==> src/rtl/program_loader_if.sv <==
// Boot-path bundle: UART RX/TX bytes in and out, plus the program-load port into inst_fetch.
// The master modport is the loader; the slave modport is its UART/inst_fetch surroundings.
interface program_loader_if;
    logic [7:0] rx_data;
    logic       rx_valid;
    logic       load_start;
    logic [7:0] load_data;
    logic       load_valid;
    logic       load_end;
    logic [7:0] tx_data;
    logic       tx_valid;
    logic       tx_ready;
    logic       loading;
    logic       boot_done;

    modport master (
        input  rx_data, rx_valid, tx_ready,
        output load_start, load_data, load_valid, load_end,
               tx_data, tx_valid, loading, boot_done
    );

    modport slave (
        output rx_data, rx_valid, tx_ready,
        input  load_start, load_data, load_valid, load_end,
               tx_data, tx_valid, loading, boot_done
    );
endinterface

==> src/rtl/program_loader.sv <==
// Parses a big-endian word-count header from UART bytes, streams 4N program bytes to
// inst_fetch framed by start/end pulses, then reports 0xAA (loaded) or 0xEE (rejected) back.
module program_loader #(
    parameter int INST_MEM_WIDTH = 2
) (
    input  logic              CLK,
    input  logic              reset,
    program_loader_if.master  bus
);
    localparam int          CW        = INST_MEM_WIDTH + 2;
    localparam logic [31:0] MAX_WORDS = 32'd1 << INST_MEM_WIDTH;

    typedef enum logic [2:0] {
        S_IDLE, S_HDR, S_START, S_DATA, S_END, S_ACK, S_DONE, S_ERR
    } state_t;

    state_t        r_state;
    logic [23:0]   r_n;
    logic [1:0]    r_hdr_cnt;
    logic [CW-1:0] r_cnt;
    logic [CW-1:0] r_last;

    logic          r_load_start;
    logic [7:0]    r_load_data;
    logic          r_load_valid;
    logic          r_load_end;
    logic [7:0]    r_tx_data;
    logic          r_tx_valid;
    logic          r_loading;
    logic          r_boot_done;

    logic [31:0]   w_n;
    logic          w_n_ok;
    logic [CW-1:0] w_last;

    // Full word count as it stands when the 4th header byte is on rx_data.
    assign w_n    = {r_n, bus.rx_data};
    assign w_n_ok = (w_n != 32'd0) && (w_n <= MAX_WORDS);
    // Index of the final byte, 4N-1; wraps cleanly to all-ones when N fills the memory.
    assign w_last = {w_n[INST_MEM_WIDTH-1:0], 2'b00} - CW'(1);

    always_ff @(posedge CLK) begin
        if (!reset) begin
            r_state      <= S_IDLE;
            r_n          <= '0;
            r_hdr_cnt    <= '0;
            r_cnt        <= '0;
            r_last       <= '0;
            r_load_start <= 1'b0;
            r_load_data  <= 8'h00;
            r_load_valid <= 1'b0;
            r_load_end   <= 1'b0;
            r_tx_data    <= 8'h00;
            r_tx_valid   <= 1'b0;
            r_loading    <= 1'b0;
            r_boot_done  <= 1'b0;
        end else begin
            r_load_start <= 1'b0;
            r_load_valid <= 1'b0;
            r_load_end   <= 1'b0;
            case (r_state)
                S_IDLE: begin
                    if (bus.rx_valid) begin
                        r_n       <= {16'd0, bus.rx_data};
                        r_hdr_cnt <= 2'd1;
                        r_loading <= 1'b1;
                        r_state   <= S_HDR;
                    end
                end
                S_HDR: begin
                    if (bus.rx_valid) begin
                        r_n       <= w_n[23:0];
                        r_hdr_cnt <= r_hdr_cnt + 2'd1;
                        if (r_hdr_cnt == 2'd3) begin
                            if (w_n_ok) begin
                                r_last       <= w_last;
                                r_cnt        <= '0;
                                r_load_start <= 1'b1;
                                r_state      <= S_START;
                            end else begin
                                r_loading  <= 1'b0;
                                r_tx_data  <= 8'hEE;
                                r_tx_valid <= 1'b1;
                                r_state    <= S_ERR;
                            end
                        end
                    end
                end
                // A byte landing during the start pulse is data byte 0, so START shares DATA's path.
                S_START, S_DATA: begin
                    r_state <= S_DATA;
                    if (bus.rx_valid) begin
                        r_load_data  <= bus.rx_data;
                        r_load_valid <= 1'b1;
                        r_cnt        <= r_cnt + CW'(1);
                        if (r_cnt == r_last)
                            r_state <= S_END;
                    end
                end
                S_END: begin
                    r_load_end <= 1'b1;
                    r_state    <= S_ACK;
                end
                S_ACK: begin
                    if (!r_tx_valid) begin
                        r_loading  <= 1'b0;
                        r_tx_data  <= 8'hAA;
                        r_tx_valid <= 1'b1;
                    end else if (bus.tx_ready) begin
                        r_tx_valid  <= 1'b0;
                        r_boot_done <= 1'b1;
                        r_state     <= S_DONE;
                    end
                end
                S_ERR: begin
                    if (bus.tx_ready) begin
                        r_tx_valid <= 1'b0;
                        r_state    <= S_IDLE;
                    end
                end
                S_DONE: begin
                    r_state <= S_DONE;
                end
                default: r_state <= S_IDLE;
            endcase
        end
    end

    assign bus.load_start = r_load_start;
    assign bus.load_data  = r_load_data;
    assign bus.load_valid = r_load_valid;
    assign bus.load_end   = r_load_end;
    assign bus.tx_data    = r_tx_data;
    assign bus.tx_valid   = r_tx_valid;
    assign bus.loading    = r_loading;
    assign bus.boot_done  = r_boot_done;
endmodule

==> src/flat_wrapper.sv <==
// flat-port wrapper written by rule: the top's interface ports become plain ports
module program_loader_flat 
#(
    parameter int INST_MEM_WIDTH = 2
)
  (CLK, reset, bus_rx_data, bus_rx_valid, bus_tx_ready, bus_load_start, bus_load_data, bus_load_valid, bus_load_end, bus_tx_data, bus_tx_valid, bus_loading, bus_boot_done);
  program_loader_if bus_i ();
  input  logic CLK;
  input  logic reset;
  input wire logic [$bits(bus_i.rx_data)-1:0] bus_rx_data;
  input wire logic [$bits(bus_i.rx_valid)-1:0] bus_rx_valid;
  input wire logic [$bits(bus_i.tx_ready)-1:0] bus_tx_ready;
  output wire logic [$bits(bus_i.load_start)-1:0] bus_load_start;
  output wire logic [$bits(bus_i.load_data)-1:0] bus_load_data;
  output wire logic [$bits(bus_i.load_valid)-1:0] bus_load_valid;
  output wire logic [$bits(bus_i.load_end)-1:0] bus_load_end;
  output wire logic [$bits(bus_i.tx_data)-1:0] bus_tx_data;
  output wire logic [$bits(bus_i.tx_valid)-1:0] bus_tx_valid;
  output wire logic [$bits(bus_i.loading)-1:0] bus_loading;
  output wire logic [$bits(bus_i.boot_done)-1:0] bus_boot_done;
  assign bus_i.rx_data = bus_rx_data;
  assign bus_i.rx_valid = bus_rx_valid;
  assign bus_i.tx_ready = bus_tx_ready;
  assign bus_load_start = bus_i.load_start;
  assign bus_load_data = bus_i.load_data;
  assign bus_load_valid = bus_i.load_valid;
  assign bus_load_end = bus_i.load_end;
  assign bus_tx_data = bus_i.tx_data;
  assign bus_tx_valid = bus_i.tx_valid;
  assign bus_loading = bus_i.loading;
  assign bus_boot_done = bus_i.boot_done;
  program_loader #(.INST_MEM_WIDTH(INST_MEM_WIDTH)) u_core (.CLK(CLK), .reset(reset), .bus(bus_i));
endmodule
==> config.mk <==
export PLATFORM = ihp-sg13g2
export DESIGN_NAME = program_loader_flat
export DESIGN_NICKNAME = d
export VERILOG_FILES = /design/src/rtl/program_loader_if.sv /design/src/rtl/program_loader.sv /design/src/flat_wrapper.sv
export SDC_FILE = /design/constraint.sdc
export NUM_CORES = 1
export LEC_CHECK = 0
export BUFFER_PORTS_ARGS = -buffer_cell sg13g2_buf_2
export CAP_MARGIN = 20
export CORE_ASPECT_RATIO = 1.4
export CORE_UTILIZATION = 57
export CTS_CLUSTER_SIZE = 7
export DETAILED_ROUTE_END_ITERATION = 16
export PLACE_DENSITY_LB_ADDON = 0.3
export SETUP_SLACK_MARGIN = 0.05
export SYNTH_ARGS = -nofsm -noshare
export SYNTH_HDL_FRONTEND = slang
export SYNTH_SLANG_ARGS = --single-unit
export TNS_END_PERCENT = 20
==> constraint.sdc <==
create_clock -name CLK -period 1.4 [get_ports CLK]
set_input_delay 0.14 -clock CLK [delete_from_list [all_inputs] [get_ports CLK]]
set_output_delay 0.14 -clock CLK [all_outputs]
set_load 0.02 [all_outputs]
==> results_dict.tcl, run 1 <==
set metrics [dict create \
    syn2layout_area_growth_pct 18.2 \
    cts_sinks 52 \
    ioPinCount 34 \
    startpoint_type "register" \
    finalInstanceArea_sq_mm 0.00569 \
    synth_warnings 1 \
    insertion_delay_ns 0.23 \
    viasPerCell 5.52 \
    root_buffer "buf_4" \
    die_h_microns 144 \
    num_antenna_cells 0 \
    run_status "finished clean" \
    worstPathRequired_ns 1.51 \
    row_count 28 \
    avgSynthCellArea_sq_um 16.2 \
    antenna_found_initial 0 \
    crit_chain "nor4_2 > nand4_1 > buf_1 > nor4_1 > or3_1 > and3_1" \
    final_nets 414 \
    critPathMaxFanout 4 \
    power.density_cell_area_mw_per_mm2 686 \
    hold_violations 0 \
    slowest_stage "dfrbpq_1" \
    peakVddDrop_mv 4.60 \
    wirelength_microns 8420 \
    final_core_util_pct 69.5 \
    hold_path_class "in -> reg" \
    final_cell_mix "dfrbpq_1, tiehi, nand2_1, a21oi_1, buf_2" \
    ys_seq_area_share_pct 52.9 \
    port_buffers 31 \
    final_cells 404 \
    clk_path_buf_depth 2 \
    layout-drive-gt1-share_pct 13.1 \
    drc 0 \
    clk_pin_slew_worst_paths_ns 0.05 \
    critPathMaxStageDelay_ns 0.21 \
    grt_max_degree 9 \
    whs_ns 0.104 \
    first_iter_violations 151 \
    firstDrtPassIters 4 \
    critPathBufInv 1 \
    cts_made_buffers 9 \
    setup-tns-final_ns 0 \
    grt_usage_pct 7.70 \
    placed_area_sq_mm 0.00552 \
    wl_per_cell_microns 20.8 \
    path_class "reg -> reg" \
    setup_viol_count_final 0 \
    cp.arrival_ns 1.37 \
    maxSlewViolCount 0 \
    netlist_area_sq_mm 0.00481 \
    tritoncts "built" \
    grt_setup_unrepaired "no" \
    place_congestion 0.455 \
    skew_ns 0.00487 \
    grt_pass1_wl_microns 13800 \
    core-area_sq_mm 0.00818 \
    period_share_pct 89.8 \
    tightest_slew_ns 0.309 \
    cap_violations 0 \
    grt.overflow.total 0 \
    drv_fanout 0 \
    drtAntennaViolNets 0 \
    htree_levels 3 \
    die_w_microns 113 \
    place_hpwl_microns 6720 \
    dpl.cell_count 390 \
    fp.dieArea_sq_mm 0.0162 \
    fin_crit_ns 1.26 \
    cp-end-kind "register" \
    multiInputGateArea_sq_mm 0.00202 \
    cp_top_family "simple AND/OR/NAND/NOR gates" \
    grt_pass1_vias 2290 \
    p_leak_nw 176 \
    nFillCells 416 \
    syn_inst 298 \
    slew_headroom_pct 87.7 \
    yosysUniqueCellTypes 30 \
    synth_seq_cells 52 \
    clock.fmax_ghz 0.796 \
    vias 2229 \
    start_util_pct 58.9 \
    tap_cells 0 \
    regArea_sq_mm 0.00255 \
]
[flip-flops by register name, summed over array words and instances, names as in the netlist, 2 cells and up]
register              count
u_core.r_cnt              4
u_core.r_last             3
u_core.r_hdr_cnt          2
u_core.r_state            3
u_core.bus.load_data      8
u_core.bus.tx_data        2
u_core.r_n               24
[per-layer routing]
| metal | GRT usage [%] | routed length, microns |
|---|---|---|
| Metal5 | 0 | 0 |
| Metal3 | 9.48 | 2870 |
| Metal2 | 23.1 | 5350 |
| Metal4 | 0 | 202 |
[worst paths after layout]
kind	endpoint	cells past startpoint	from	slack, ns
worst max-delay path	u_core.bus.loading$_SDFFE_PN0P_	6	u_core.r_n[13]$_SDFFE_PN0P_	0.14
worst min-delay path	u_core.r_n[1]$_SDFFE_PN0P_	3	bus_rx_data[1]	0.10
worst max register to register	u_core.bus.loading$_SDFFE_PN0P_	6	u_core.r_n[13]$_SDFFE_PN0P_	0.14
worst min register to register	u_core.bus.load_data[3]$_SDFFE_PN0P_	2	u_core.bus.load_data[3]$_SDFFE_PN0P_	0.30
[cell usage after synthesis]
cell type  number  share of area [%]
or4_1           1               0.30
nand2_2         1               0.23
mux2_1          3                1.1
inv_1           6               0.68
nor4_1          3               0.68
or3_1           3               0.79
nand2_1        49                7.4
inv_2           2               0.30
and3_1          3               0.79
o21ai_1        12                2.3
nor4_2          7                3.2
or2_1           2               0.38
a21oi_1        44                8.3
nand3b_1        1               0.26
nor3_1          7                1.3
and2_1         10                1.9
nand2b_1        6                1.1
nand3_1        31                5.8
nor2b_1         4               0.75
a21o_1          3               0.79
a22oi_1         2               0.45
nor2_1         11                1.7
nand4_1         5                1.1
tiehi           1               0.15
dfrbpq_1       52                 53
buf_8           1               0.49
buf_1          23                3.5
xor2_1          2               0.60
tielo           1               0.15
a221oi_1        2               0.60
[metrics by stage]
| stage | power [mW] | setup WS [ns] |
|---|---|---|
| after floorplan | 3.04 | 0.179 |
| after global placement | 3.34 | 0.110 |
| after detailed placement | 3.36 | 0.0962 |
| after CTS | 3.91 | 0.0976 |
| after global routing | 4.11 | 0.0382 |
| final | 3.90 | 0.143 |
[repair_timing]
item	CTS	global route
resized for setup	0	1
setup buffers	0	1
setup endpoints to repair	0	4
hold buffers	0	0
[power breakdown]
group          internal [mW]  switching (mW)  total [mW]
Sequential              2.25           0.108        2.36
Combinational          0.381           0.604       0.986
Clock                  0.246           0.313       0.559
Total                   2.88            1.03        3.90
[worst min-delay path: cells and delay by family]
kind            cells  cell delay [ns]
buf+inv             1             0.07
compound gates      1             0.05
simple gates        1             0.04
[layout make-up]
type | instances | share of cell area, %
Clock buffer | 9 | 2.30
Clock inverter | 4 | 0.383
Inverter | 8 | 0.829
Multi-Input combinational cell | 212 | 35.5
Sequential cell | 52 | 44.8
Tie cell | 54 | 6.89
Timing Repair Buffer | 65 | 9.35
[cells by family (layout without fill, tap and decap cells)]
logic type / count (synthesis) / count (layout) / share of synthesized area, %
flops: 52 / 52 / 52.9
xor+xnor: 2 / 2 / 0.603
simple gates: 144 / 144 / 27.7
compound gates: 63 / 63 / 12.4
buf+inv: 32 / 86 / 4.94
mux: 3 / 3 / 1.13
other cells: 2 / 54 / 0.302
No activity file was read; power rests on OpenSTA's default activity.
==> inputs of run 2 (changes only) <==
--- a/config.mk
+++ b/config.mk
@@ -5,7 +5,7 @@
 export SDC_FILE = /design/constraint.sdc
 export NUM_CORES = 1
 export LEC_CHECK = 0
-export BUFFER_PORTS_ARGS = -buffer_cell sg13g2_buf_2
+export BUFFER_PORTS_ARGS = -buffer_cell sg13g2_buf_4
 export CAP_MARGIN = 20
 export CORE_ASPECT_RATIO = 1.4
 export CORE_UTILIZATION = 57
==> run 2 against run 1 <==
  * Cell area rose by 4.0%
  * Combinational power rose by 8%
  * Critical path depth rose by 1
  * Power rose by 2.4%
  * Die area did not move
  * Via count rose by 2.2%
  * Utilization rose by 2.8 points
  * Clock power barely moved
  * Hold slack got worse by 0.025 ns
  * Largest power group unchanged
==> results_dict.tcl, run 2 (synthesized netlist as in run 1, its figures left out) <==
set metrics [dict create \
    cts_sinks 52 \
    use_metal4_pct 0.481 \
    p_leak_nw 169 \
    insertion_delay_ns 0.24 \
    grt_usage_pct 7.98 \
    nFillCells 396 \
    p_switching_mw 1.04 \
    grt.overflow.total 0 \
    start_util_pct 58.9 \
    fin_crit_ns 1.27 \
    grt_max_degree 9 \
    maxSlewViolCount 0 \
    largest_register_ffs 24 \
    drv_fanout 0 \
    root_buffer "buf_4" \
    htree_levels 3 \
    grt_pass1_wl_microns 14000 \
    critPathMaxStageDelay_ns 0.22 \
    tritoncts "built" \
    drc 0 \
    cts_made_buffers 9 \
    fp.dieArea_sq_mm 0.0162 \
    place_hpwl_microns 7040 \
    clk_pin_slew_worst_paths_ns 0.05 \
    slowest_stage "dfrbpq_1" \
    firstDrtPassIters 4 \
    port_buffers 31 \
    first_iter_violations 214 \
    grt_use_metal3_pct 9.66 \
    vias 2278 \
    die_w_microns 113 \
    hold_violations 0 \
    grt.metal2_usage_pct 23.7 \
    slew_headroom_pct 89.4 \
    clk_path_buf_depth 2 \
    layout-drive-gt1-share_pct 13.5 \
    setup-tns-final_ns 0 \
    worstPathRequired_ns 1.50 \
    cp.arrival_ns 1.37 \
    drtAntennaViolNets 0 \
    grt_pass1_vias 2268 \
    grt_setup_unrepaired "yes" \
    power.density_cell_area_mw_per_mm2 676 \
    cap_violations 0 \
    core-area_sq_mm 0.00818 \
    regMostFlops "u_core.r_n" \
    ctsHoldBuffers 0 \
    ioPinCount 34 \
    critPathMaxFanout 6 \
    grt.busiest_layer "Metal2" \
    combinationalPowerShare_pct 26.6 \
    final_nets 418 \
    pwr-share-seq_pct 59.4 \
    row_count 28 \
    wirelength_microns 8720 \
    die_h_microns 144 \
    peakVddDrop_mv 11.9 \
    viasPerCell 5.58 \
    run_status "finished clean" \
    wl_per_cell_microns 21.4 \
    swShare_pct 26.1 \
    tap_cells 0 \
    setup_viol_count_final 0 \
    period_share_pct 90.7 \
    path_common_cell "nor4_2" \
    tightest_slew_ns 0.267 \
    clockPowerShare_pct 14.0 \
    final_cell_mix "dfrbpq_1, tiehi, nand2_1, a21oi_1, buf_4" \
    clock.fmax_ghz 0.787 \
    antenna_found_initial 0 \
    num_antenna_cells 0 \
    internal_power_mw 2.95 \
    startpoint_type "register" \
    crit_chain "nor4_2 > nand4_1 > buf_1 > nor4_2 > buf_2 > o21ai_1 > a21oi_1" \
    hold_path_class "in -> reg" \
    place_congestion 0.455 \
    syn2layout_area_growth_pct 22.8 \
    path_class "reg -> reg" \
    whs_ns 0.0797 \
    skew_ns 0.00795 \
    rrSetupSlack_ns 0.13 \
    cp-end-kind "register" \
]
run 2: cell types whose count changed in the layout (fill, tap and decap cells not counted):
cell / delta
nor4_1: -1
buf_1: +3
buf_4: +31
buf_2: -31
nor4_2: +1
buf_8: +1
run 2: layout make-up:
type / instances / area [sq um] / area share [%]
Inverter: 8 / 47.2 / 0.798
Tie cell: 54 / 392 / 6.63
Multi-Input combinational cell: 212 / 2030 / 34.3
Timing Repair Buffer: 69 / 746 / 12.6
Clock buffer: 9 / 131 / 2.21
Clock inverter: 4 / 21.8 / 0.368
Sequential cell: 52 / 2550 / 43.1
run 2: path summary, 6_finish.rpt:
kind                                                        start                                end  cells after the start
worst max-delay path                  u_core.r_n[11]$_SDFFE_PN0P_      u_core.r_last[3]$_SDFFE_PN0P_                      7
worst min-delay path                               bus_rx_data[4]         u_core.r_n[4]$_SDFFE_PN0P_                      3
worst min register to register  u_core.bus.boot_done$_SDFFE_PN0P_  u_core.bus.boot_done$_SDFFE_PN0P_                      2
worst max register to register        u_core.r_n[11]$_SDFFE_PN0P_      u_core.r_last[3]$_SDFFE_PN0P_                      7
run 2: critical path: cells and delay by family, from the launching register on:
| family | cells | cell delay (ns) |
|---|---|---|
| AND/OR/NAND/NOR | 3 | 0.45 |
| buffers and inverters | 2 | 0.29 |
| flip-flops | 1 | 0.22 |
| AO/OA/AOI/OAI | 2 | 0.17 |
run 2: routing by layer:
layer,up-vias,wire [microns]
Metal4,3,526
Metal5,-,22
Metal2,965,5380
Metal1,1236,-
Metal3,74,2800
run 2: stage by stage:
step | instances | area [sq um] | setup slack (ns) | utilization (%) | total power, mW
floorplan | 350 | 5190 | 0.179 | - | 3.04
global placement | 392 | 5720 | 0.0739 | 70.0 | 3.43
detailed placement | 392 | 5720 | 0.0623 | 70.0 | 3.45
CTS | 407 | 5890 | 0.0699 | 72.0 | 4.00
global route | 408 | 5910 | 0.0209 | 72.3 | 4.21
finish | 408 | 5910 | 0.130 | 72.3 | 4.00
run 2: power by group through the flow:
stage	combinational, mW	clock (mW)	sequential [mW]
floorplan	0.646	0	2.39
global placement	1.03	0	2.39
detailed placement	1.05	0	2.40
CTS	1.05	0.578	2.37
global route	1.18	0.636	2.39
finish	1.06	0.561	2.37
run 2: repair_timing:
item | 4_1_cts | 5_1_grt
endpoints found under the setup margin | 1 | 7
resized for setup | 0 | 2
pin swaps | 1 | 2
setup buffers | 2 | 1
gates cloned | 0 | 0
